The PDK used here is ASAP7 with modified .lib files: the timing, capacitance and power values were changed, while the .lef, .gds and wire RC files are unchanged. All results below are for the modified .lib, and differ from what the original PDK gives.

===== src/rtl/adder_pipe.sv =====
// Pipelined add/sub/accumulate unit: result appears LATENCY-1 edges after the accepting edge.
// Whole-pipe stall: shifts only when the output slot is empty or being consumed; in_ready = advance.
module adder_pipe #(
  parameter int WIDTH   = 8,
  parameter int LATENCY = 2
) (
  input  logic             clk,
  input  logic             rst,
  input  logic             in_valid,
  output logic             in_ready,
  input  logic [WIDTH-1:0] in1,
  input  logic [WIDTH-1:0] in2,
  input  logic [1:0]       mode,
  output logic [WIDTH:0]   out,
  output logic             out_valid,
  input  logic             out_ready,
  output logic             acc_ovf
);

  localparam logic [1:0] MODE_ADD = 2'b00;
  localparam logic [1:0] MODE_SUB = 2'b01;
  localparam logic [1:0] MODE_ACC = 2'b10;
  localparam logic [1:0] MODE_CLR = 2'b11;

  logic             advance;
  logic             accept;
  logic [WIDTH:0]   acc;
  logic [WIDTH:0]   acc_nxt;
  logic             ovf_nxt;
  logic [WIDTH+1:0] acc_sum;
  logic [WIDTH:0]   res;

  logic [WIDTH:0]     stg_dat [LATENCY];
  logic [LATENCY-1:0] stg_vld;

  assign advance  = !out_valid || out_ready;
  assign in_ready = advance;
  assign accept   = in_valid && advance;

  // One extra bit above the accumulator width captures the wrap for the sticky flag.
  assign acc_sum = {1'b0, acc} + {2'b00, in1};

  always_comb begin
    res     = '0;
    acc_nxt = acc;
    ovf_nxt = acc_ovf;
    case (mode)
      MODE_ADD: res = {1'b0, in1} + {1'b0, in2};
      MODE_SUB: res = {1'b0, in1} - {1'b0, in2};
      MODE_ACC: begin
        res     = acc_sum[WIDTH:0];
        acc_nxt = acc_sum[WIDTH:0];
        if (acc_sum[WIDTH+1]) ovf_nxt = 1'b1;
      end
      MODE_CLR: begin
        res     = '0;
        acc_nxt = '0;
        ovf_nxt = 1'b0;
      end
      default: res = '0;
    endcase
  end

  // Accumulator moves only on the accepting edge, so chained ACC beats see the prior result.
  always_ff @(posedge clk or negedge rst) begin
    if (!rst) begin
      acc     <= '0;
      acc_ovf <= 1'b0;
    end else if (accept) begin
      acc     <= acc_nxt;
      acc_ovf <= ovf_nxt;
    end
  end

  // Data registers load only behind a valid beat, so an emptied output keeps its last value.
  always_ff @(posedge clk or negedge rst) begin
    if (!rst) begin
      stg_vld <= '0;
      for (int i = 0; i < LATENCY; i++) stg_dat[i] <= '0;
    end else if (advance) begin
      stg_vld[0] <= in_valid;
      if (in_valid) stg_dat[0] <= res;
      for (int i = 1; i < LATENCY; i++) begin
        stg_vld[i] <= stg_vld[i-1];
        if (stg_vld[i-1]) stg_dat[i] <= stg_dat[i-1];
      end
    end
  end

  assign out       = stg_dat[LATENCY-1];
  assign out_valid = stg_vld[LATENCY-1];

endmodule

===== config.mk =====
export PLATFORM = asap7
export DESIGN_NAME = adder_pipe
export DESIGN_NICKNAME = d
export VERILOG_FILES = /design/src/rtl/adder_pipe.sv
export SDC_FILE = /design/constraint.sdc
export NUM_CORES = 1
export LEC_CHECK = 0
export BUFFER_PORTS_ARGS = -buffer_cell BUFx2_ASAP7_75t_R
export CAP_MARGIN = 20
export CORE_UTILIZATION = 50
export CORNER = WC
export CTS_BUF_LIST = BUFx16f_ASAP7_75t_R
export DETAILED_ROUTE_END_ITERATION = 10
export PLACE_DENSITY = 0.82
export REMOVE_ABC_BUFFERS = 1
export SETUP_SLACK_MARGIN = 40.0
export SLEW_MARGIN = 15
export SYNTH_ARGS = -nofsm -noshare
export SYNTH_HDL_FRONTEND = slang
export SYNTH_SLANG_ARGS = --single-unit
export WC_NLDM_LIB_FILES = /design/modified/asap7sc7p5t_AO_RVT_SS_nldm_211120.lib /design/modified/asap7sc7p5t_INVBUF_RVT_SS_nldm_220122.lib /design/modified/asap7sc7p5t_OA_RVT_SS_nldm_211120.lib /design/modified/asap7sc7p5t_SIMPLE_RVT_SS_nldm_211120.lib /design/modified/asap7sc7p5t_SEQ_RVT_SS_nldm_220123.lib

===== constraint.sdc =====
# times in ps, capacitances in fF
create_clock -name clk -period 1130 [get_ports clk]
set_input_delay 113 -clock clk [delete_from_list [all_inputs] [get_ports clk]]
set_output_delay 113 -clock clk [all_outputs]
set_load 1 [all_outputs]

===== asap7_excerpts/config.mk =====
# Excerpt of asap7/config.mk
# The design's config.mk overrides what is set with ?=.
export DONT_USE_CELLS          = *x1p*_ASAP7* *xp*_ASAP7*
export DONT_USE_CELLS          += SDF* ICG*
export PLACE_DENSITY ?= 0.60
export MIN_ROUTING_LAYER       ?= M2
export MIN_CLK_ROUTING_LAYER   ?= M4
export MAX_ROUTING_LAYER       ?= M7

===== asap7_excerpts/tech.lef =====
# Excerpt of asap7/lef/asap7_tech_1x_201209.lef
LAYER M2
  TYPE ROUTING ;
  DIRECTION HORIZONTAL ;
  WIDTH 0.018 ;
  PITCH 0.045 0.036 ;
END M2
LAYER M3
  TYPE ROUTING ;
  DIRECTION VERTICAL ;
  PITCH 0.036 ;
  WIDTH 0.018 ;
END M3
LAYER M4
  TYPE ROUTING ;
  DIRECTION HORIZONTAL ;
  PITCH 0.048 ;
  WIDTH 0.024 ;
END M4
LAYER M5
  TYPE ROUTING ;
  DIRECTION VERTICAL ;
  PITCH 0.048 ;
  WIDTH 0.024 ;
END M5
LAYER M6
  TYPE ROUTING ;
  DIRECTION HORIZONTAL ;
  PITCH 0.064 ;
  WIDTH 0.032 ;
END M6
LAYER M7
  TYPE ROUTING ;
  DIRECTION VERTICAL ;
  PITCH 0.064 ;
  WIDTH 0.032 ;
  TYPE ROUTING ;
  DIRECTION VERTICAL ;
END M7
# Excerpt of asap7/lef/asap7sc7p5t_28_R_1x_220121a.lef
SITE asap7sc7p5t
  CLASS CORE ;
  SIZE 0.054 BY 0.270 ;
END asap7sc7p5t

===== asap7_excerpts/setRC.tcl =====
# Excerpt of asap7/setRC.tcl
# Resistance in kohm and capacitance in fF, per um of wire. Final timing uses extracted values instead.
set_layer_rc -layer M2 -resistance 4.62311E-02 -capacitance 1.84542E-01
set_layer_rc -layer M3 -resistance 3.63251E-02 -capacitance 1.53955E-01
set_layer_rc -layer M4 -resistance 2.03083E-02 -capacitance 1.89434E-01
set_layer_rc -layer M5 -resistance 1.93005E-02 -capacitance 1.71593E-01
set_layer_rc -layer M6 -resistance 1.18619E-02 -capacitance 1.76146E-01
set_layer_rc -layer M7 -resistance 1.25311E-02 -capacitance 1.47030E-01
set_wire_rc -signal -resistance 3.23151E-02 -capacitance 1.73323E-01
set_wire_rc -clock -resistance 5.13971E-02 -capacitance 1.44549E-01

===== asap7_excerpts/modified/cells.lib =====
/* modified .lib: these are not the original PDK's values */
/* Excerpt of the modified library that the flow read. It holds, for a selection of cell families,
   the type with the most total area after synthesis of run 1. Some cells of the worst setup path
   after layout of run 1 are included. Delay tables are given for some arcs of that path, cut to the
   rows and columns near its slews and loads. Where several tables fit an arc's edges, the slowest
   sets its delay; tables that set no delay on this path are left out. Further tables are examples,
   with their first few index points only. Units and nominal conditions, the same in each file, are
   given once. Other cells, attributes and tables are omitted. */
/* /design/modified/asap7sc7p5t_AO_RVT_SS_nldm_211120.lib (modified) */
library (asap7sc7p5t_AO_RVT_SS_nldm_211120) {
  delay_model : table_lookup;
  capacitive_load_unit (1,ff);
  leakage_power_unit : "1pW";
  time_unit : "1ps";
  voltage_unit : "1V";
  input_threshold_pct_fall : 50;
  input_threshold_pct_rise : 50;
  nom_voltage : 0.63;
  output_threshold_pct_fall : 50;
  output_threshold_pct_rise : 50;
  slew_lower_threshold_pct_fall : 10;
  slew_lower_threshold_pct_rise : 10;
  slew_upper_threshold_pct_fall : 90;
  slew_upper_threshold_pct_rise : 90;
  lu_table_template (delay_template_7x7_x1) {
    variable_1 : input_net_transition;
    variable_2 : total_output_net_capacitance;
  }
  cell (AO21x1_ASAP7_75t_R) {
    area : 0.08748;
    leakage_power () {
      value : 1436.01;
    }
    pin (Y) {
      direction : output;
      function : "(A1 * A2) + (B)";
      timing () {
        related_pin : "A1";
        timing_sense : positive_unate;
        timing_type : combinational;
        cell_fall (delay_template_7x7_x1) {
          index_1 ("5, 10, 20, 40, 80, 160");
          index_2 ("0.72, 1.44");
          values ( \
            "37.9603, 43.8679", \
            "39.7416, 45.7201", \
            "43.4574, 49.3645", \
            "51.1218, 57.0659", \
            "62.4713, 68.6843", \
            "77.6287, 84.2373" \
          );
        }
      }
    }
    pin (A1) {
      direction : input;
      capacitance : 0.514506;
    }
    pin (A2) {
      direction : input;
      capacitance : 0.528252;
    }
    pin (B) {
      direction : input;
      capacitance : 0.529141;
    }
  }
}
/* /design/modified/asap7sc7p5t_INVBUF_RVT_SS_nldm_220122.lib (modified) */
library (asap7sc7p5t_INVBUF_RVT_SS_nldm_211120) {
  lu_table_template (delay_template_7x7_x1) {
    variable_1 : input_net_transition;
    variable_2 : total_output_net_capacitance;
  }
  power_lut_template (power_template_7x7_x1) {
    variable_1 : input_transition_time;
    variable_2 : total_output_net_capacitance;
  }
  cell (BUFx2_ASAP7_75t_R) {
    area : 0.0729;
    leakage_power () {
      value : 2112.21;
    }
    pin (Y) {
      direction : output;
      function : "A";
      timing () {
        related_pin : "A";
        timing_sense : positive_unate;
        timing_type : combinational;
        cell_rise (delay_template_7x7_x1) {
          index_1 ("5, 10, 20");
          index_2 ("5.76, 11.52");
          values ( \
            "55.8989, 82.4273", \
            "58.4853, 85.1297", \
            "63.6727, 90.2126" \
          );
        }
      }
    }
    pin (A) {
      direction : input;
      capacitance : 0.53689;
    }
  }
  cell (INVx1_ASAP7_75t_R) {
    area : 0.04374;
    leakage_power () {
      value : 565.726;
    }
    pin (Y) {
      direction : output;
      function : "!A";
      timing () {
        related_pin : "A";
        timing_sense : negative_unate;
        timing_type : combinational;
        cell_fall (delay_template_7x7_x1) {
          index_1 ("20, 40, 80");
          index_2 ("2.88, 5.76");
          values ( \
            "24.2587, 38.2193", \
            "31.9242, 45.8725", \
            "44.0278, 61.344" \
          );
        }
      }
      internal_power () {
        related_pin : "A";
        rise_power (power_template_7x7_x1) {
          index_1 ("5, 10, 20");
          index_2 ("0.72, 1.44, 2.88");
          values ( \
            "0.104507, 0.106121, 0.107268", \
            "0.10152, 0.10382, 0.105171", \
            "0.0980968, 0.0996867, 0.101381" \
          );
        }
      }
    }
    pin (A) {
      direction : input;
      capacitance : 0.54404;
    }
  }
}
/* /design/modified/asap7sc7p5t_OA_RVT_SS_nldm_211120.lib (modified) */
library (asap7sc7p5t_OA_RVT_SS_nldm_211120) {
  lu_table_template (delay_template_7x7_x1) {
    variable_1 : input_net_transition;
    variable_2 : total_output_net_capacitance;
  }
  cell (OA21x2_ASAP7_75t_R) {
    area : 0.10206;
    leakage_power () {
      value : 3119.6;
    }
    pin (Y) {
      direction : output;
      function : "(A1 * B) + (A2 * B)";
      timing () {
        related_pin : "A1";
        timing_sense : positive_unate;
        timing_type : combinational;
        cell_rise (delay_template_7x7_x1) {
          index_1 ("5, 10");
          index_2 ("1.44, 2.88, 5.76");
          values ( \
            "33.519, 39.9594, 51.2005", \
            "35.2185, 41.6678, 52.9126" \
          );
        }
      }
    }
    pin (A1) {
      direction : input;
      capacitance : 0.554045;
    }
    pin (A2) {
      direction : input;
      capacitance : 0.586358;
    }
    pin (B) {
      direction : input;
      capacitance : 0.574137;
    }
  }
}
/* /design/modified/asap7sc7p5t_SIMPLE_RVT_SS_nldm_211120.lib (modified) */
library (asap7sc7p5t_SIMPLE_RVT_SS_nldm_211120) {
  lu_table_template (delay_template_7x7_x1) {
    variable_1 : input_net_transition;
    variable_2 : total_output_net_capacitance;
  }
  power_lut_template (power_template_7x7_x1) {
    variable_1 : input_transition_time;
    variable_2 : total_output_net_capacitance;
  }
  cell (AND2x2_ASAP7_75t_R) {
    area : 0.08748;
    leakage_power () {
      value : 1716.43;
    }
    pin (Y) {
      direction : output;
      function : "(A * B)";
      timing () {
        related_pin : "B";
        timing_sense : positive_unate;
        timing_type : combinational;
        cell_rise (delay_template_7x7_x1) {
          index_1 ("40, 80");
          index_2 ("1.44, 2.88");
          values ( \
            "40.7207, 46.5898", \
            "50.3033, 56.3457" \
          );
        }
      }
    }
    pin (A) {
      direction : input;
      capacitance : 0.469871;
    }
    pin (B) {
      direction : input;
      capacitance : 0.514907;
    }
  }
  cell (FAx1_ASAP7_75t_R) {
    area : 0.20412;
    leakage_power () {
      value : 1839.4;
    }
    pin (CON) {
      direction : output;
      function : "(!A * !B) + (!A * !CI) + (!B * !CI)";
      timing () {
        related_pin : "CI";
        timing_sense : negative_unate;
        timing_type : combinational;
        when : "(A * !B)";
        cell_fall (delay_template_7x7_x1) {
          index_1 ("40, 80, 160");
          index_2 ("2.88, 5.76");
          values ( \
            "57.981, 87.3834", \
            "74.1797, 103.262", \
            "99.104, 134.774" \
          );
        }
      }
    }
    pin (SN) {
      direction : output;
      function : "(A * B * !CI) + (A * !B * CI) + (!A * B * CI) + (!A * !B * !CI)";
    }
    pin (A) {
      direction : input;
      capacitance : 2.00089;
    }
    pin (B) {
      direction : input;
      capacitance : 2.18933;
    }
    pin (CI) {
      direction : input;
      capacitance : 1.66136;
    }
  }
  cell (NAND2x1_ASAP7_75t_R) {
    area : 0.08748;
    leakage_power () {
      value : 999.502;
    }
    pin (Y) {
      direction : output;
      function : "(!A) + (!B)";
      timing () {
        related_pin : "B";
        timing_sense : negative_unate;
        timing_type : combinational;
        cell_rise (delay_template_7x7_x1) {
          index_1 ("40, 80, 160, 320");
          index_2 ("0.72, 1.44, 2.88");
          values ( \
            "20.795, 26.4489, 35.3002", \
            "27.6958, 35.381, 47.363", \
            "37.1447, 47.7681, 64.38", \
            "50.8461, 64.7826, 87.0692" \
          );
        }
      }
    }
    pin (A) {
      direction : input;
      capacitance : 1.04514;
    }
    pin (B) {
      direction : input;
      capacitance : 1.04462;
    }
  }
  cell (NOR2x1_ASAP7_75t_R) {
    area : 0.08748;
    leakage_power () {
      value : 1487.78;
    }
    pin (Y) {
      direction : output;
      function : "(!A * !B)";
      timing () {
        related_pin : "A";
        timing_sense : negative_unate;
        timing_type : combinational;
        cell_rise (delay_template_7x7_x1) {
          index_1 ("5, 10, 20");
          index_2 ("0.72, 1.44, 2.88");
          values ( \
            "17.7098, 23.6154, 35.2977", \
            "19.7825, 25.732, 37.4623", \
            "23.3708, 29.3647, 41.1664" \
          );
        }
      }
    }
    pin (A) {
      direction : input;
      capacitance : 0.949607;
    }
    pin (B) {
      direction : input;
      capacitance : 0.965211;
    }
  }
  cell (OR3x1_ASAP7_75t_R) {
    area : 0.08748;
    leakage_power () {
      value : 1442.09;
    }
    pin (Y) {
      direction : output;
      function : "(A) + (B) + (C)";
    }
    pin (A) {
      direction : input;
      capacitance : 0.560163;
    }
    pin (B) {
      direction : input;
      capacitance : 0.521121;
    }
    pin (C) {
      direction : input;
      capacitance : 0.521652;
    }
  }
  cell (OR4x1_ASAP7_75t_R) {
    area : 0.10206;
    pin (Y) {
      direction : output;
      function : "(A) + (B) + (C) + (D)";
      timing () {
        related_pin : "B";
        timing_sense : positive_unate;
        timing_type : combinational;
        cell_fall (delay_template_7x7_x1) {
          index_1 ("20, 40, 80");
          index_2 ("1.44, 2.88, 5.76");
          values ( \
            "95.1069, 110.442, 135.852", \
            "101.169, 116.54, 141.984", \
            "113.265, 128.798, 154.275" \
          );
        }
      }
    }
    pin (A) {
      direction : input;
      capacitance : 0.565068;
    }
    pin (B) {
      direction : input;
      capacitance : 0.520078;
    }
    pin (C) {
      direction : input;
      capacitance : 0.51597;
    }
    pin (D) {
      direction : input;
      capacitance : 0.535445;
    }
  }
  cell (TIEHIx1_ASAP7_75t_R) {
    area : 0.04374;
    leakage_power () {
      value : 1.10595;
    }
    pin (H) {
      direction : output;
      function : "1";
    }
  }
  cell (XNOR2x2_ASAP7_75t_R) {
    area : 0.16038;
    leakage_power () {
      value : 2459.97;
    }
    pin (Y) {
      direction : output;
      function : "(A * B) + (!A * !B)";
      timing () {
        related_pin : "B";
        timing_sense : negative_unate;
        timing_type : combinational;
        when : "!A";
        cell_fall (delay_template_7x7_x1) {
          index_1 ("10, 20");
          index_2 ("1.44, 2.88");
          values ( \
            "67.2234, 74.3473", \
            "71.0584, 78.1679" \
          );
        }
      }
      internal_power () {
        related_pin : "B";
        when : "!A";
        rise_power (power_template_7x7_x1) {
          index_1 ("5, 10, 20");
          index_2 ("1.44, 2.88, 5.76");
          values ( \
            "0.444064, 0.4504, 0.456533", \
            "0.440001, 0.446203, 0.452359", \
            "0.435992, 0.442231, 0.448418" \
          );
        }
      }
    }
    pin (A) {
      direction : input;
      capacitance : 0.99241;
    }
    pin (B) {
      direction : input;
      capacitance : 0.94467;
    }
  }
}
/* /design/modified/asap7sc7p5t_SEQ_RVT_SS_nldm_220123.lib (modified) */
library (asap7sc7p5t_SEQ_RVT_SS_nldm_220123) {
  lu_table_template (delay_template_7x7) {
    variable_1 : input_net_transition;
    variable_2 : total_output_net_capacitance;
  }
  power_lut_template (passive_power_template_7x1) {
    variable_1 : input_transition_time;
  }
  cell (DFFASRHQNx1_ASAP7_75t_R) {
    area : 0.37908;
    leakage_power () {
      value : 4885.36;
    }
    pin (QN) {
      direction : output;
      function : "IQN";
      timing () {
        related_pin : "CLK";
        timing_sense : non_unate;
        timing_type : rising_edge;
        cell_rise (delay_template_7x7) {
          index_1 ("5, 10");
          index_2 ("0.72, 1.44, 2.88");
          values ( \
            "108.592, 120.3, 139.715", \
            "111.244, 122.974, 142.383" \
          );
        }
      }
    }
    pin (CLK) {
      direction : input;
      capacitance : 0.48606;
      internal_power () {
        when : "(!D * !RESETN * !SETN * !QN)";
        rise_power (passive_power_template_7x1) {
          index_1 ("5, 10, 20");
          values ( \
            "0.159201, 0.158022, 0.156155" \
          );
        }
      }
    }
    pin (D) {
      direction : input;
      capacitance : 0.591148;
    }
    pin (RESETN) {
      direction : input;
      capacitance : 0.788508;
    }
    pin (SETN) {
      direction : input;
      capacitance : 1.14958;
    }
    ff (IQN,IQNN) {
      clear : "!SETN";
      clocked_on : "CLK";
      next_state : "!D";
      preset : "!RESETN";
    }
  }
}

(results with the modified .lib)
== Word level (Yosys, flattened, before mapping) ==
Cells that the tools add are included.

* Register bits: 30
* Latch bits: 0
* RAM bits: 0
* Bits in read-only memories: 0
* Input port bits: 22
* Output and inout bits: 12
* Logic and storage cells: 25
* Memories: 0

* $add $sub $neg: 3
* $mul: 0
* Divide/modulo/power cells: 0
* $lt $le $gt $ge: 0
* Equal/unequal tests: 4
* Shift operators: 0
* Multiplexer cells: 4
* Bitwise gates (word level): 0
* Reduce and logical (&&, ||, !) cells: 9

{| class="wikitable"
|+ Operators by type and width
! operator !! count
|-
| 9-bit one-hot mux with 4 select lines || 1
|-
| 9-bit one-hot mux with 2 select lines || 1
|-
| 9-bit by 8-bit adder with 10-bit output || 1
|-
| 8-bit by 8-bit adder with 9-bit output || 1
|-
| 8-bit by 8-bit subtractor with 9-bit output || 1
|-
| 2-bit AND reduction || 3
|-
| 2-bit equality test (second input constant) || 2
|-
| 3-bit AND reduction || 1
|-
| 2-bit by 1-bit equality test with 1-bit output (second input constant) || 1
|-
| 2-bit zero test || 1
|-
| 2-bit != test (second input constant) || 1
|-
| 1-bit one-hot mux with 2 select lines || 1
|-
| 2-bit nonzero test || 1
|-
| 1-bit logical AND || 1
|-
| 1-bit zero test || 1
|-
| 1-bit logical OR || 1
|-
| 1-bit two-way mux || 1
|}

== Longest topological paths before layout ==
Gate-level depths: netlist of run 1.

* Depth in word-level cells: 4
* Mapped depth: 15
* Gate-level depth less buffers: 14

== Worst setup path before layout of run 1 ==
Ideal clock, no wire load.

* Kind: input port to flip-flop
* Start: input mode[1]
* End: register stg_dat[16] (netlist name)
* Library setup time: 52.6 ps
* Arrival time: 916.1 ps
* Required time: 1077.4 ps
* Setup slack: 161.4 ps
* Cell stages on the path: 15
* Cell sequence: BUFx2 > INVx1 > NAND2x1 > AND2x2 > XNOR2x2 > FAx1 > FAx1 > NAND2x1 > AOI221x1 > OR4x1 > AO21x1 > AO21x1 > AO21x1 > XNOR2x2 > AO21x1

* Cells in the longest elaborated chain, start to end: 2

{| class="wikitable"
|+ RTL lines
! element !! line !! text
|-
| start, declared || 13 || <nowiki>input logic [1:0] mode,</nowiki>
|-
| 2-bit equality test, or another cell as far along || 47 || <nowiki>case (mode)</nowiki>
|-
| 9-bit one-hot mux with 4 select lines (*) || 47 ||
|-
| end signal, assigned by index || 85 || <nowiki>if (stg_vld[i-1]) stg_dat[i] <= stg_dat[i-1];</nowiki>
|-
| end, declared || 33 || <nowiki>logic [WIDTH:0] stg_dat [LATENCY];</nowiki>
|}

Every way passes the cells marked *; elsewhere a longest branch is shown, timed or not.
A chain may end at the register's enable or synchronous reset.

== Worst setup path in the final report of run 1 ==
Same ends and word-level chain as after synthesis.

== The excerpt's cells in the synthesized netlist of run 1 ==
{| class="wikitable"
|+ Instances and area
! cell !! count !! area of all instances (µm²)
|-
| DFFASRHQNx1 || 30 || 11.372
|-
| XNOR2x2 || 18 || 2.887
|-
| INVx1 || 36 || 1.575
|-
| OA21x2 || 14 || 1.429
|-
| AO21x1 || 14 || 1.225
|-
| NAND2x1 || 13 || 1.137
|-
| BUFx2 || 15 || 1.094
|-
| OR3x1 || 12 || 1.050
|-
| FAx1 || 5 || 1.021
|-
| AND2x2 || 11 || 0.962
|-
| NOR2x1 || 6 || 0.525
|-
| OR4x1 || 5 || 0.510
|-
| TIEHIx1 || 1 || 0.044
|-
| types not in the excerpt (21) || 61 || 8.194
|-
| all cells || 241 || 33.024
|}

== Slew, load and delay along the final worst setup path of run 1 ==
Extracted parasitics: loads include the wires, and delays are computed at the effective capacitance, not at the whole load.

* Kind: input port to flip-flop
* Arrival at the input port: 113.0 ps

{| class="wikitable"
|+ Arc by arc
! cell !! arc !! transitions !! wire delay to the input (ps) !! input transition (ps) !! fanout !! load (fF) !! arc delay (ps)
|-
| BUFx2 || A->Y || rise->rise || 0.0 || 0.1 || 9 || 6.83 || 57.9
|-
| INVx1 || A->Y || rise->fall || 0.4 || 79.2 || 8 || 5.75 || 60.8
|-
| NAND2x1 || B->Y || fall->rise || 0.2 || 72.5 || 3 || 1.61 || 35.0
|-
| AND2x2 || B->Y || rise->rise || 0.1 || 45.2 || 1 || 1.02 || 40.2
|-
| XNOR2x2 || B->Y || rise->fall || 0.1 || 17.2 || 1 || 2.35 || 74.4
|-
| FAx1 || B->CON || fall->rise || 0.2 || 30.2 || 2 || 2.32 || 67.6
|-
| FAx1 || CI->CON || rise->fall || 0.2 || 110.1 || 5 || 4.43 || 100.5
|-
| NAND2x1 || B->Y || fall->rise || 0.2 || 131.5 || 1 || 0.88 || 35.9
|-
| AOI221x1 || C->Y || rise->fall || 0.1 || 41.0 || 1 || 0.67 || 33.2
|-
| OR4x1 || B->Y || fall->fall || 0.1 || 67.9 || 2 || 1.57 || 110.9
|-
| AO21x1 || A1->Y || fall->fall || 0.1 || 48.8 || 2 || 1.19 || 57.5
|-
| AO21x1 || A2->Y || fall->fall || 0.1 || 26.7 || 1 || 0.61 || 43.4
|-
| AO21x1 || A1->Y || fall->fall || 0.0 || 17.9 || 1 || 0.92 || 44.3
|-
| XNOR2x2 || B->Y || fall->rise || 0.1 || 21.9 || 1 || 0.60 || 56.2
|-
| AO21x1 || A2->Y || rise->rise || 0.0 || 18.8 || 1 || 0.63 || 36.1
|}

* Arrival time: 969.0 ps
* Required time: 1164.9 ps
* Setup slack: 195.9 ps

(results with the modified .lib)
==> summary.txt, run 1 <==
OUTCOME
------------------------------------------------------------------------------------
Result of the run .....................................................    completed

WORST SETUP PATH
------------------------------------------------------------------------------------
Family of cells with the greatest summed delay on the critical path ... simple AND/OR/NAND/NOR gates
Reg2Reg Launch Point ..................................................       acc[0]
Start-to-end type of the worst setup path .............................       in2reg
Type of element launching the critical path ...........................   input port
Cells traversed along the worst timing path ........................... BUFx2 -> INVx1 -> NAND2x1 -> AND2x2 -> XNOR2x2 -> FAx1 -> FAx1 -> NAND2x1 -> AOI221x1 -> OR4x1 -> AO21x1 -> AO21x1 -> AO21x1 -> XNOR2x2 -> AO21x1
CP Data Required Time .................................................      1165 ps
Launch point of the worst path ........................................      mode[1]
Data arrival time of the critical path ................................       969 ps
Kind of capture point of the worst setup path .........................         flop
Largest stage delay on the critical path ..............................       111 ps
Cell with the most instances on the worst path ........................ AO21x1_ASAP7_75t_R
Slowest CP cell ....................................................... OR4x1_ASAP7_75t_R
R2r setup slk .........................................................       305 ps
Largest fanout on the critical path ...................................            9
Buffering stage count on the worst path with inverters included .......            2

SYNTH
------------------------------------------------------------------------------------
Library cells used by synthesis .......................................           34
Share of flip-flops with an asynchronous set or reset after synthesis .         1.00
Primary FF master, synth .............................................. DFFASRHQNx1_ASAP7_75t_R
Sequential-to-total area share from yosys stat ........................        0.344
Cell accounting for the most synthesized area ......................... DFFASRHQNx1_ASAP7_75t_R
Total number of yosys warnings ........................................            1
Cells after synthesis .................................................          241
Post-Syn Area per Cell ................................................  0.137 sq um
Post-Synthesis Cell Area ..............................................   33.0 sq um
Register bit count reported by yosys ..................................           30
Cell types occupying the most area after synthesis .................... DFFASRHQNx1_ASAP7_75t_R, XNOR2x2_ASAP7_75t_R, INVx1_ASAP7_75t_R, OA21x2_ASAP7_75t_R, AO21x1_ASAP7_75t_R
Area share of the largest cell type after synthesis ...................        0.344

CLOCK TREE
------------------------------------------------------------------------------------
Bufs on Longest Clock Path ............................................            2
Later-pin clock latency in the skew report ............................        80 ps
Clock tree from TritonCTS .............................................        built
Number of gates resized after cts .....................................            0
Number of buffers inserted by hold repair at cts ......................            0
Clock Sinks ...........................................................           30
Post-CTS setup buffers ................................................            0
Total number of H-tree levels .........................................            2
Number of buffers created by CTS ......................................            5
Root buffer cell ...................................................... BUFx16f_ASAP7_75t_R
Clock Pin Slew Worst Setup and Hold Paths .............................        19 ps

MIN PATH
------------------------------------------------------------------------------------
Hold Path Class .......................................................     in2async

FLOORPLAN
------------------------------------------------------------------------------------
DIE AREA ..............................................................    103 sq um
Floorplan core area ...................................................   63.4 sq um
Chip Height ...........................................................      10.1 um
Top-level I/O count ...................................................           34
Standard-cell row count ...............................................           29
Overall die width .....................................................      10.1 um
Initial Util ..........................................................        0.521

GRT
------------------------------------------------------------------------------------
Pin count of the biggest net entering global routing ..................           21
Wire length of the first global-routing pass ..........................       989 um
Sum of overflow across all layers after global routing ................            0
Number of global-route vias before repair .............................         2201
GR Util All Layers ....................................................       0.0770

STA
------------------------------------------------------------------------------------
Sum of negative setup slack ...........................................         0 ps
# setup viols final ...................................................            0
Number of failing hold endpoints at the final stage ...................            0
Max Fclk ..............................................................     1070 MHz
Worst hold slack across all endpoints .................................      32.3 ps
Max-slew violation count ..............................................            0
Crit path time final ..................................................       934 ps
Max Clock Skew ........................................................      3.44 ps
Setup repair after global routing missed its margin ...................           no
Relative max-transition margin ........................................        0.304
Actual slew at the worst max-slew pin .................................       223 ps
Share of the clock period used by the worst path ......................        0.827

ROUTING
------------------------------------------------------------------------------------
Drt pass-1 iters ......................................................            3
Routed wire length ....................................................       592 um
Total M3 wirelength after detailed routing ............................       299 um
Wire length per cell ..................................................      1.67 um
M4 layer wire length in the routed design .............................        72 um
Antenna viol nets, final ..............................................            0
Count of vias placed by the detailed router ...........................         2244
Residual DRC count ....................................................            0
Initial drt markers ...................................................           46
Detail-routed via count per cell ......................................         6.34
Length of routed wiring on M2 .........................................       205 um

POWER AND IR DROP
------------------------------------------------------------------------------------
Power per standard cell area .......................................... 2830 mW/mm^2
Worst ir drop on vdd ..................................................     0.963 mV
Leak Pwr ..............................................................     0.359 uW

PLACED DESIGN
------------------------------------------------------------------------------------
Post-detail-place hpwl ................................................       486 um
GPL Wtd Cong ..........................................................        0.528
Port Buffers ..........................................................           33

RUN
------------------------------------------------------------------------------------
Number of max-cap violations ..........................................            0

FINISH
------------------------------------------------------------------------------------
Area added between synthesis and finish ...............................        18.3%
Share of final-layout standard cells stronger than drive strength 1 ...        0.355
Most frequent cells in the layout ..................................... INVx1_ASAP7_75t_R, BUFx2_ASAP7_75t_R, DFFASRHQNx1_ASAP7_75t_R, TIEHIx1_ASAP7_75t_R, XNOR2x2_ASAP7_75t_R
Fin nets ..............................................................          322
Most common cell after layout, fill and taps aside .................... INVx1_ASAP7_75t_R
Inserted Diodes .......................................................            0

==> per-layer routing <==
| metal | share of wire | up-vias | GRT usage |
|---|---|---|---|
| M3 | 0.51 | 129 | 0.160 |
| M7 | 0 | - | 0 |
| M4 | 0.12 | 14 | 0.0227 |
| M6 | 0 | 0 | 0 |
| M2 | 0.35 | 1238 | 0.169 |
| M1 | - | 863 | - |
| M5 | 0.025 | 0 | 0.0232 |
==> stage by stage <==
stage | total power [uW] | utilization | cell area [sq um] | cells | setup slack [ps]
6_report | 111 | 0.616 | 39.1 | 354 | 196
5_1_grt | 115 | 0.616 | 39.1 | 354 | 169
4_1_cts | 111 | 0.616 | 39.1 | 354 | 196
3_5_place_dp | 83.0 | 0.588 | 37.3 | 346 | 107
3_3_place_gp | 82.0 | 0.588 | 37.3 | 346 | 123
2_1_floorplan | 73.5 | - | 33.1 | 254 | 240
==> area by class of cell <==
| type | instances | area, sq um |
|---|---|---|
| timing repair buffer | 34 | 2.48 |
| clock inverter | 3 | 0.175 |
| tap | 58 | 1.69 |
| clock buffer | 5 | 1.60 |
| multi-input combinational | 158 | 18.9 |
| sequential | 30 | 11.4 |
| tie | 30 | 1.31 |
| inverter | 36 | 1.57 |
| fill | 333 | 24.4 |
==> cells by family after synthesis <==
| logic type | after synthesis | synth area share |
|---|---|---|
| adders and majority gates | 11 | 0.0547 |
| buffers and inverters | 52 | 0.0834 |
| DFF | 30 | 0.344 |
| AOI/OAI and AO/OA | 58 | 0.216 |
| and+or+nand+nor | 63 | 0.171 |
| other | 1 | 0.00132 |
| xor gates and xnor gates | 26 | 0.129 |
==> power by group <==
| group | total, uW | internal, uW | switching [uW] |
|---|---|---|---|
| clock network | 27.9 | 16.5 | 11.4 |
| registers | 31.5 | 25.4 | 6.01 |
| logic | 51.2 | 27.0 | 23.9 |
==> path summary, 6_finish.rpt <==
kind                                     to  cells after the start
worst max-delay path            stg_dat[16]                     15
worst min-delay path                acc_ovf                      1
worst max register to register  stg_dat[17]                     11
worst min register to register       acc[7]                      1
max in group asynchronous            out[5]                      2
min in group clk                    acc_ovf                      2
==> state kept, by name (all words and copies together), names as in the netlist <==
register  flops
acc           9
acc_ovf       1
out           9
stg_dat       9
stg_vld       2
==> worst reg2reg max path, stage by stage (launching register included) <==
cell                     delay [ps]
DFFASRHQNx1_ASAP7_75t_R         153
INVx1_ASAP7_75t_R                49
AOI22x1_ASAP7_75t_R              34
OA22x2_ASAP7_75t_R               58
OR3x1_ASAP7_75t_R                75
AOI221x1_ASAP7_75t_R             53
MAJx2_ASAP7_75t_R                61
MAJx2_ASAP7_75t_R                45
FAx1_ASAP7_75t_R                 58
XOR2x2_ASAP7_75t_R               72
AO222x2_ASAP7_75t_R              83
OR3x1_ASAP7_75t_R                71
==> cell usage after synthesis, types with 3 or more instances <==
| cell type | n |
|---|---|
| OR4x1_ASAP7_75t_R | 5 |
| OAI21x1_ASAP7_75t_R | 5 |
| OR2x2_ASAP7_75t_R | 4 |
| AO222x2_ASAP7_75t_R | 3 |
| FAx1_ASAP7_75t_R | 5 |
| NOR2x1_ASAP7_75t_R | 6 |
| BUFx2_ASAP7_75t_R | 15 |
| OA21x2_ASAP7_75t_R | 14 |
| AND3x1_ASAP7_75t_R | 9 |
| DFFASRHQNx1_ASAP7_75t_R | 30 |
| XNOR2x2_ASAP7_75t_R | 18 |
| INVx1_ASAP7_75t_R | 36 |
| NAND2x1_ASAP7_75t_R | 13 |
| OAI22x1_ASAP7_75t_R | 5 |
| XNOR2x1_ASAP7_75t_R | 6 |
| AO21x1_ASAP7_75t_R | 14 |
| AND2x2_ASAP7_75t_R | 11 |
| MAJx2_ASAP7_75t_R | 6 |
| OR3x1_ASAP7_75t_R | 12 |
Note: power is estimated with default switching activity, not from simulation.
==> run 2, diff against run 1 <==
--- a/config.mk
+++ b/config.mk
@@ -11,7 +11,7 @@
 export CORNER = WC
 export CTS_BUF_LIST = BUFx16f_ASAP7_75t_R
 export DETAILED_ROUTE_END_ITERATION = 10
-export PLACE_DENSITY = 0.82
+export PLACE_DENSITY = 0.85
 export REMOVE_ABC_BUFFERS = 1
 export SETUP_SLACK_MARGIN = 40.0
 export SLEW_MARGIN = 15
==> constraint.sdc (replaced) <==
# times in ps, capacitances in fF
create_clock -name clk -period 756 [get_ports clk]
set_input_delay 75.6 -clock clk [delete_from_list [all_inputs] [get_ports clk]]
set_output_delay 75.6 -clock clk [all_outputs]
set_load 1 [all_outputs]
(results with the modified .lib)
==> run 2 against run 1 <==
- the run now ends with setup timing unresolved
- sequential share of layout area decreased by 2.4 points
- critical endpoint is now stg_dat[17]
- count of clock-buffer cells in the layout unchanged
- critical path type is now reg2reg
- cell count increased by 11%
- via count increased by 7.7%
- sequential cell count unchanged
- worst setup slack got worse by 210 ps
==> summary.txt, run 2 (synthesized netlist as in run 1, its figures left out) <==
FLOORPLAN
----------------------------------------------------------------------------------
DIE AREA ............................................................    103 sq um   unchanged
Top-level I/O count .................................................           34   unchanged
Chip Height .........................................................      10.1 um   unchanged
Standard-cell row count .............................................           29   unchanged
Floorplan core area .................................................   63.4 sq um   unchanged
Overall die width ...................................................      10.1 um   unchanged
Initial Util ........................................................        0.521   unchanged

FINISH
----------------------------------------------------------------------------------
Most frequent cells in the layout ................................... BUFx2_ASAP7_75t_R, INVx1_ASAP7_75t_R, DFFASRHQNx1_ASAP7_75t_R, TIEHIx1_ASAP7_75t_R, XNOR2x2_ASAP7_75t_R   was INVx1_ASAP7_75t_R, BUFx2_ASAP7_75t_R, DFFASRHQNx1_ASAP7_75t_R, TIEHIx1_ASAP7_75t_R, XNOR2x2_ASAP7_75t_R
Layout Cell Area excl Fill ..........................................   42.6 sq um   was 39.1 sq um
Inserted Diodes .....................................................            0   unchanged
Most common cell after layout, fill and taps aside .................. BUFx2_ASAP7_75t_R   was INVx1_ASAP7_75t_R
Fill cell total of the finished layout ..............................          311   was 333
Area added between synthesis and finish .............................        29.0%   was 18.3%
FF/Latch Area .......................................................   11.4 sq um   unchanged
Fin nets ............................................................          363   was 322
Area of the multi-input gates .......................................   19.0 sq um   was 18.9 sq um
Share of final-layout standard cells stronger than drive strength 1 .        0.443   was 0.355

PLACED DESIGN
----------------------------------------------------------------------------------
GPL Wtd Cong ........................................................        0.515   was 0.528
Cell area after placement ...........................................   39.6 sq um   was 37.3 sq um
Post-detail-place hpwl ..............................................       505 um   was 486 um
Port Buffers ........................................................           33   unchanged

GRT
----------------------------------------------------------------------------------
Wire length of the first global-routing pass ........................      1020 um   was 989 um
Sum of overflow across all layers after global routing ..............            0   unchanged
Pin count of the biggest net entering global routing ................           23   was 21
Number of global-route vias before repair ...........................         2277   was 2201
GR Util All Layers ..................................................       0.0791   was 0.0770

CLOCK TREE
----------------------------------------------------------------------------------
Clock Pin Slew Worst Setup and Hold Paths ...........................        20 ps   was 19 ps
Later-pin clock latency in the skew report ..........................        81 ps   was 80 ps
Clock Sinks .........................................................           30   unchanged
Bufs on Longest Clock Path ..........................................            2   unchanged
Total number of H-tree levels .......................................            2   unchanged
Clock tree from TritonCTS ...........................................        built   unchanged
Root buffer cell .................................................... BUFx16f_ASAP7_75t_R   unchanged
Number of buffers created by CTS ....................................            5   unchanged

WORST SETUP PATH
----------------------------------------------------------------------------------
Buffering stage count on the worst path with inverters included .....            1   was 2
Data arrival time of the critical path ..............................       833 ps   was 969 ps
Largest stage delay on the critical path ............................       147 ps   was 111 ps
Slowest CP cell ..................................................... DFFASRHQNx1_ASAP7_75t_R   was OR4x1_ASAP7_75t_R
Family of cells with the greatest summed delay on the critical path . compound AO/OA/AOI/OAI gates   was simple AND/OR/NAND/NOR gates
CP Data Required Time ...............................................       823 ps   was 1165 ps
Cells traversed along the worst timing path ......................... INVx1 -> AOI22x1 -> OA22x2 -> OR3x1 -> AOI221x1 -> MAJx2 -> MAJx2 -> FAx1 -> XOR2x2 -> AO222x2 -> OR3x1   was BUFx2 -> INVx1 -> NAND2x1 -> AND2x2 -> XNOR2x2 -> FAx1 -> FAx1 -> NAND2x1 -> AOI221x1 -> OR4x1 -> AO21x1 -> AO21x1 -> AO21x1 -> XNOR2x2 -> AO21x1
Type of element launching the critical path .........................         flop   was input port
Start-to-end type of the worst setup path ...........................      reg2reg   was in2reg
Kind of capture point of the worst setup path .......................         flop   unchanged
Largest fanout on the critical path .................................            3   was 9

STA
----------------------------------------------------------------------------------
Share of the clock period used by the worst path ....................         1.01
Max Fclk ............................................................     1310 MHz
Setup repair after global routing missed its margin .................          yes   was no
Max Clock Skew ......................................................      3.77 ps   was 3.44 ps
Min setup slack post-route ..........................................     -9.94 ps   was 196 ps
Relative max-transition margin ......................................        0.301   was 0.304
# setup viols final .................................................            2   was 0
Worst hold slack across all endpoints ...............................      24.2 ps   was 32.3 ps
Max-slew violation count ............................................            0   unchanged
Actual slew at the worst max-slew pin ...............................       224 ps   was 223 ps
Crit path time final ................................................       766 ps
Number of failing hold endpoints at the final stage .................            0   unchanged

OUTCOME
----------------------------------------------------------------------------------
Result of the run ................................................... finished with violations   was completed
Failing checks ...................................................... setup timing

ROUTING
----------------------------------------------------------------------------------
Initial drt markers .................................................           38   was 46
Drt pass-1 iters ....................................................            3   unchanged
Routed wire length ..................................................       623 um   was 592 um
Residual DRC count ..................................................            0   unchanged
Wire length per cell ................................................      1.58 um   was 1.67 um
Antenna viol nets, final ............................................            0   unchanged
Detail-routed via count per cell ....................................         6.13   was 6.34
Count of vias placed by the detailed router .........................         2416   was 2244

MIN PATH
----------------------------------------------------------------------------------
Hold Path Class .....................................................     in2async   unchanged

POWER AND IR DROP
----------------------------------------------------------------------------------
Worst ir drop on vdd ................................................      1.10 mV   was 0.963 mV
Leak Pwr ............................................................     0.420 uW   was 0.359 uW
Power per standard cell area ........................................ 4060 mW/mm^2   was 2830 mW/mm^2

RUN
----------------------------------------------------------------------------------
Number of max-cap violations ........................................            0   unchanged

## run 2: changes by cell type in the layout (fill, tap and decap cells not counted), sizes merged
cell  delta
BUF     +41
INV      -1
## run 2: stage by stage
stage          total power [uW]  TNS [ps]  instances  worst slack, ps   util
4_1_cts                     170     -30.3        388            -15.8  0.663
2_1_floorplan               110      -180        254            -96.2      -
5_1_grt                     179     -82.4        394            -30.4  0.672
6_report                    173     -15.6        394            -9.94  0.672
3_5_place_dp                127      -283        377             -130  0.624
3_3_place_gp                126      -247        377             -111  0.624
## run 2: area by class of cell
class | instances | area share
clock buffer | 5 | 0.0376
sequential | 30 | 0.267
multi-input combinational | 158 | 0.447
timing repair buffer | 75 | 0.137
inverter | 36 | 0.0383
tie | 30 | 0.0308
clock inverter | 2 | 0.00342
tap | 58 | 0.0397
## run 2: report_power, final
part	switching (uW)	total, uW	internal, uW
combinational	39.7	85.1	45.1
clock	17.2	41.9	24.6
sequential	7.80	45.8	37.9
## run 2: final timing paths
kind	startpoint	end	slack, ps	cells after the start
hold reg to reg	acc[7]	acc[7]	125	1
min in group clk	in_valid	stg_vld[0]	87	3
max in group asynchronous	rst	out[4]	534	3
setup / recovery	acc[1]	stg_dat[17]	-10	11
setup reg to reg	acc[1]	stg_dat[17]	-10	11
hold / removal	rst	acc[5]	24	2
## run 2: worst register-to-register path: cells and delay by family, from the launching register on
kind,cells,stage delay (ps)
AO/OA/AOI/OAI,4,211
XOR/XNOR,1,69
adder cells (fa/ha/maj),3,145
buffers and inverters,1,37
flip-flops,1,147
AND/OR/NAND/NOR,2,143
## run 2: routing by layer
metal | track usage | wire length (um) | up-vias | share of wire
M7 | 0 | 0 | - | 0
M6 | 0 | 0 | 0 | 0
M5 | 0.0266 | 17 | 0 | 0.027
M4 | 0.0178 | 69 | 13 | 0.11
M3 | 0.162 | 314 | 142 | 0.50
M2 | 0.178 | 222 | 1316 | 0.36
M1 | - | - | 945 | -
## run 2: repair_timing
item                       CTS  global route
pin swaps                   20            15
setup buffers                3             6
hold buffers                 1             0
hold endpoints to repair     8             0
setup endpoints to repair    6             7
resized for setup           14             2
gates cloned                 0             0
==> run 3, diff against run 2 <==
--- a/config.mk
+++ b/config.mk
@@ -11,7 +11,8 @@
 export CORNER = WC
 export CTS_BUF_LIST = BUFx16f_ASAP7_75t_R
 export DETAILED_ROUTE_END_ITERATION = 10
-export PLACE_DENSITY = 0.85
+export GPL_TIMING_DRIVEN = 0
+export PLACE_DENSITY = 0.75
 export REMOVE_ABC_BUFFERS = 1
 export SETUP_SLACK_MARGIN = 40.0
 export SLEW_MARGIN = 15
(results with the modified .lib)
==> run 3 against run 2 <==
- the run still ends with setup timing unresolved
- non-clock buffer count decreased by 27
- count of clock-buffer cells in the layout is the same
- sequential cell count is the same
- critical path depth grew 4
- critical endpoint is now stg_dat[16]
- largest cell class unchanged
==> summary.txt, run 3 (synthesized netlist as in run 1, its figures left out) <==
FLOORPLAN
----------------------------------------------------------------------------------
Top-level I/O count .................................................           34   unchanged
Overall die width ...................................................      10.1 um   unchanged
Chip Height .........................................................      10.1 um   unchanged
Standard-cell row count .............................................           29   unchanged
Floorplan core area .................................................   63.4 sq um   unchanged
Initial Util ........................................................        0.521   unchanged
DIE AREA ............................................................    103 sq um   unchanged

CLOCK TREE
----------------------------------------------------------------------------------
Bufs on Longest Clock Path ..........................................            2   unchanged
Root buffer cell .................................................... BUFx16f_ASAP7_75t_R   unchanged
Number of buffers inserted by hold repair at cts ....................            0   was 1
Number of buffers created by CTS ....................................            5   unchanged
Later-pin clock latency in the skew report ..........................        82 ps   was 81 ps
Clock Pin Slew Worst Setup and Hold Paths ...........................        20 ps   about the same
Clock Sinks .........................................................           30   unchanged
Clock tree from TritonCTS ...........................................        built   unchanged
Total number of H-tree levels .......................................            2   unchanged

WORST SETUP PATH
----------------------------------------------------------------------------------
Largest fanout on the critical path .................................            5   was 3
Number of cell instances on the worst register-to-register path .....           11   unchanged
CP Data Required Time ...............................................       790 ps   was 823 ps
Reg2Reg Launch Point ................................................       acc[1]   unchanged
Type of element launching the critical path .........................   input port   was flop
R2r setup slk .......................................................        -2 ps   was -10 ps
Launch point of the worst path ......................................      mode[1]   was acc[1]
Capture point of the critical path ..................................  stg_dat[16]   was stg_dat[17]
Kind of capture point of the worst setup path .......................         flop   unchanged
Start-to-end type of the worst setup path ...........................       in2reg   was reg2reg
Data arrival time of the critical path ..............................       813 ps   was 833 ps
Reg2Reg Capture Point ...............................................  stg_dat[17]   unchanged

ROUTING
----------------------------------------------------------------------------------
Drt pass-1 iters ....................................................            4   was 3
Routed wire length ..................................................       605 um   was 623 um
Antenna viol nets, final ............................................            0   unchanged
Initial drt markers .................................................           62   was 38
Count of vias placed by the detailed router .........................         2305   was 2416
Detail-routed via count per cell ....................................         6.26   was 6.13
Residual DRC count ..................................................            0   unchanged
Wire length per cell ................................................      1.64 um   was 1.58 um

PLACED DESIGN
----------------------------------------------------------------------------------
Post-detail-place hpwl ..............................................       464 um   was 505 um
GPL Wtd Cong ........................................................        0.518   was 0.515
Placement Setup Slack ...............................................      -263 ps   was -130 ps
Port Buffers ........................................................           33   unchanged

GRT
----------------------------------------------------------------------------------
Pin count of the biggest net entering global routing ................           31   was 23
Sum of overflow across all layers after global routing ..............            0   unchanged
GR Util All Layers ..................................................       0.0778   was 0.0791
Wire length of the first global-routing pass ........................       986 um   was 1020 um
Number of global-route vias before repair ...........................         2221   was 2277

FINISH
----------------------------------------------------------------------------------
Share of final-layout standard cells stronger than drive strength 1 .        0.400   was 0.443
Inserted Diodes .....................................................            0   unchanged
Fin nets ............................................................          336   was 363
Most common cell after layout, fill and taps aside .................. BUFx2_ASAP7_75t_R   unchanged
Most frequent cells in the layout ................................... BUFx2_ASAP7_75t_R, INVx1_ASAP7_75t_R, DFFASRHQNx1_ASAP7_75t_R, TIEHIx1_ASAP7_75t_R, XNOR2x2_ASAP7_75t_R   unchanged
Area added between synthesis and finish .............................        23.9%   was 29.0%

STA
----------------------------------------------------------------------------------
Crit path time final ................................................       779 ps   was 766 ps
Actual slew at the worst max-slew pin ...............................       224 ps   about the same
# setup viols final .................................................            2   unchanged
Number of failing hold endpoints at the final stage .................            0   unchanged
Share of the clock period used by the worst path ....................         1.03   was 1.01
Setup repair after global routing missed its margin .................          yes   unchanged
Max Clock Skew ......................................................      4.49 ps   was 3.77 ps
Max-slew violation count ............................................            0   unchanged
Sum of negative setup slack .........................................     -25.1 ps   was -15.6 ps
Max Fclk ............................................................     1280 MHz   was 1310 MHz
Min setup slack post-route ..........................................     -23.4 ps   was -9.94 ps
Relative max-transition margin ......................................        0.300   was 0.301

POWER AND IR DROP
----------------------------------------------------------------------------------
Cell-internal power .................................................       106 uW   was 108 uW
Power per standard cell area ........................................ 4170 mW/mm^2   was 4060 mW/mm^2
Sw Share ............................................................        0.374   about the same
Worst ir drop on vdd ................................................      1.03 mV   was 1.10 mV
Sequential power share ..............................................        0.270   was 0.265
Net switching power .................................................      63.8 uW   was 64.7 uW
Part of the total power dissipated in combinational logic ...........        0.482   was 0.493
Leak Pwr ............................................................     0.397 uW   was 0.420 uW
Share of total power in the clock network ...........................        0.248   was 0.242
Overall Power .......................................................       171 uW   was 173 uW

OUTCOME
----------------------------------------------------------------------------------
Failing checks ...................................................... setup timing   unchanged
Result of the run ................................................... finished with violations   unchanged

RUN
----------------------------------------------------------------------------------
Number of max-cap violations ........................................            0   unchanged

MIN PATH
----------------------------------------------------------------------------------
Hold Path Class .....................................................     in2async   unchanged

## run 3: how the worst min path moves through the flow
stage | startpoint | to | slack [ps] | cells after the start
after floorplan | rst | acc[0] | 35 | 0
after global placement | acc[7] | acc[7] | 123 | 1
after detailed placement | rst | acc[8] | 112 | 1
after CTS | rst | acc[8] | 21 | 1
after global routing | rst | acc[8] | 22 | 1
final | rst | acc_ovf | 19 | 1
## run 3: final cells by class
type | count | area, sq um
clock buffers | 5 | 1.60
clock inverters | 3 | 0.175
fillers | 373 | 22.5
inverters | 36 | 1.66
multi-input cells | 158 | 19.0
flip-flops and latches | 30 | 11.4
well taps | 58 | 1.69
tie cells | 30 | 1.31
repair buffers | 48 | 4.07
## run 3: metrics by stage
stage,cells,area (sq um),hold WS [ps],util
after floorplan,254,33.1,34.9,-
after global placement,345,37.2,123,0.587
after detailed placement,345,37.2,112,0.587
after CTS,368,40.7,21.0,0.642
after global routing,368,40.9,22.0,0.645
final,368,40.9,18.9,0.645
## run 3: per-layer routing
| metal | GRT usage | wire length (um) |
|---|---|---|
| M2 | 0.165 | 219 |
| M3 | 0.162 | 307 |
| M4 | 0.0207 | 59 |
| M5 | 0.0313 | 19 |
| M6 | 0 | 0 |
| M7 | 0 | 0 |
## run 3: critical path, cell delays in order
cell and delay, ps:
BUFx12f_ASAP7_75t_R 25, INVx5_ASAP7_75t_R 11, NAND2x2_ASAP7_75t_R 15, AND2x4_ASAP7_75t_R 30
XNOR2x2_ASAP7_75t_R 71, FAx1_ASAP7_75t_R 64, FAx1_ASAP7_75t_R 95, NAND2x1_ASAP7_75t_R 37
AOI221x1_ASAP7_75t_R 34, OR4x1_ASAP7_75t_R 109, AO21x1_ASAP7_75t_R 58, AO21x1_ASAP7_75t_R 44
AO21x1_ASAP7_75t_R 45, XNOR2x2_ASAP7_75t_R 58, AO21x1_ASAP7_75t_R 40
## run 3: timing repair
| action | CTS | global route |
|---|---|---|
| pin swaps | 21 | 10 |
| setup buffers | 15 | 0 |
| gates cloned | 0 | 0 |
| endpoints found under the setup margin | 6 | 5 |
| resized for setup | 16 | 5 |
## run 3: power by group through the flow
| stage | Sequential, uW | Clock [uW] | Combinational [uW] |
|---|---|---|---|
| 2_1_floorplan | 46.1 | 0 | 63.7 |
| 3_3_place_gp | 47.1 | 0 | 75.2 |
| 3_5_place_dp | 47.2 | 0 | 76.5 |
| 4_1_cts | 46.0 | 42.4 | 82.2 |
| 5_1_grt | 46.8 | 44.0 | 86.2 |
| 6_report | 46.1 | 42.3 | 82.1 |
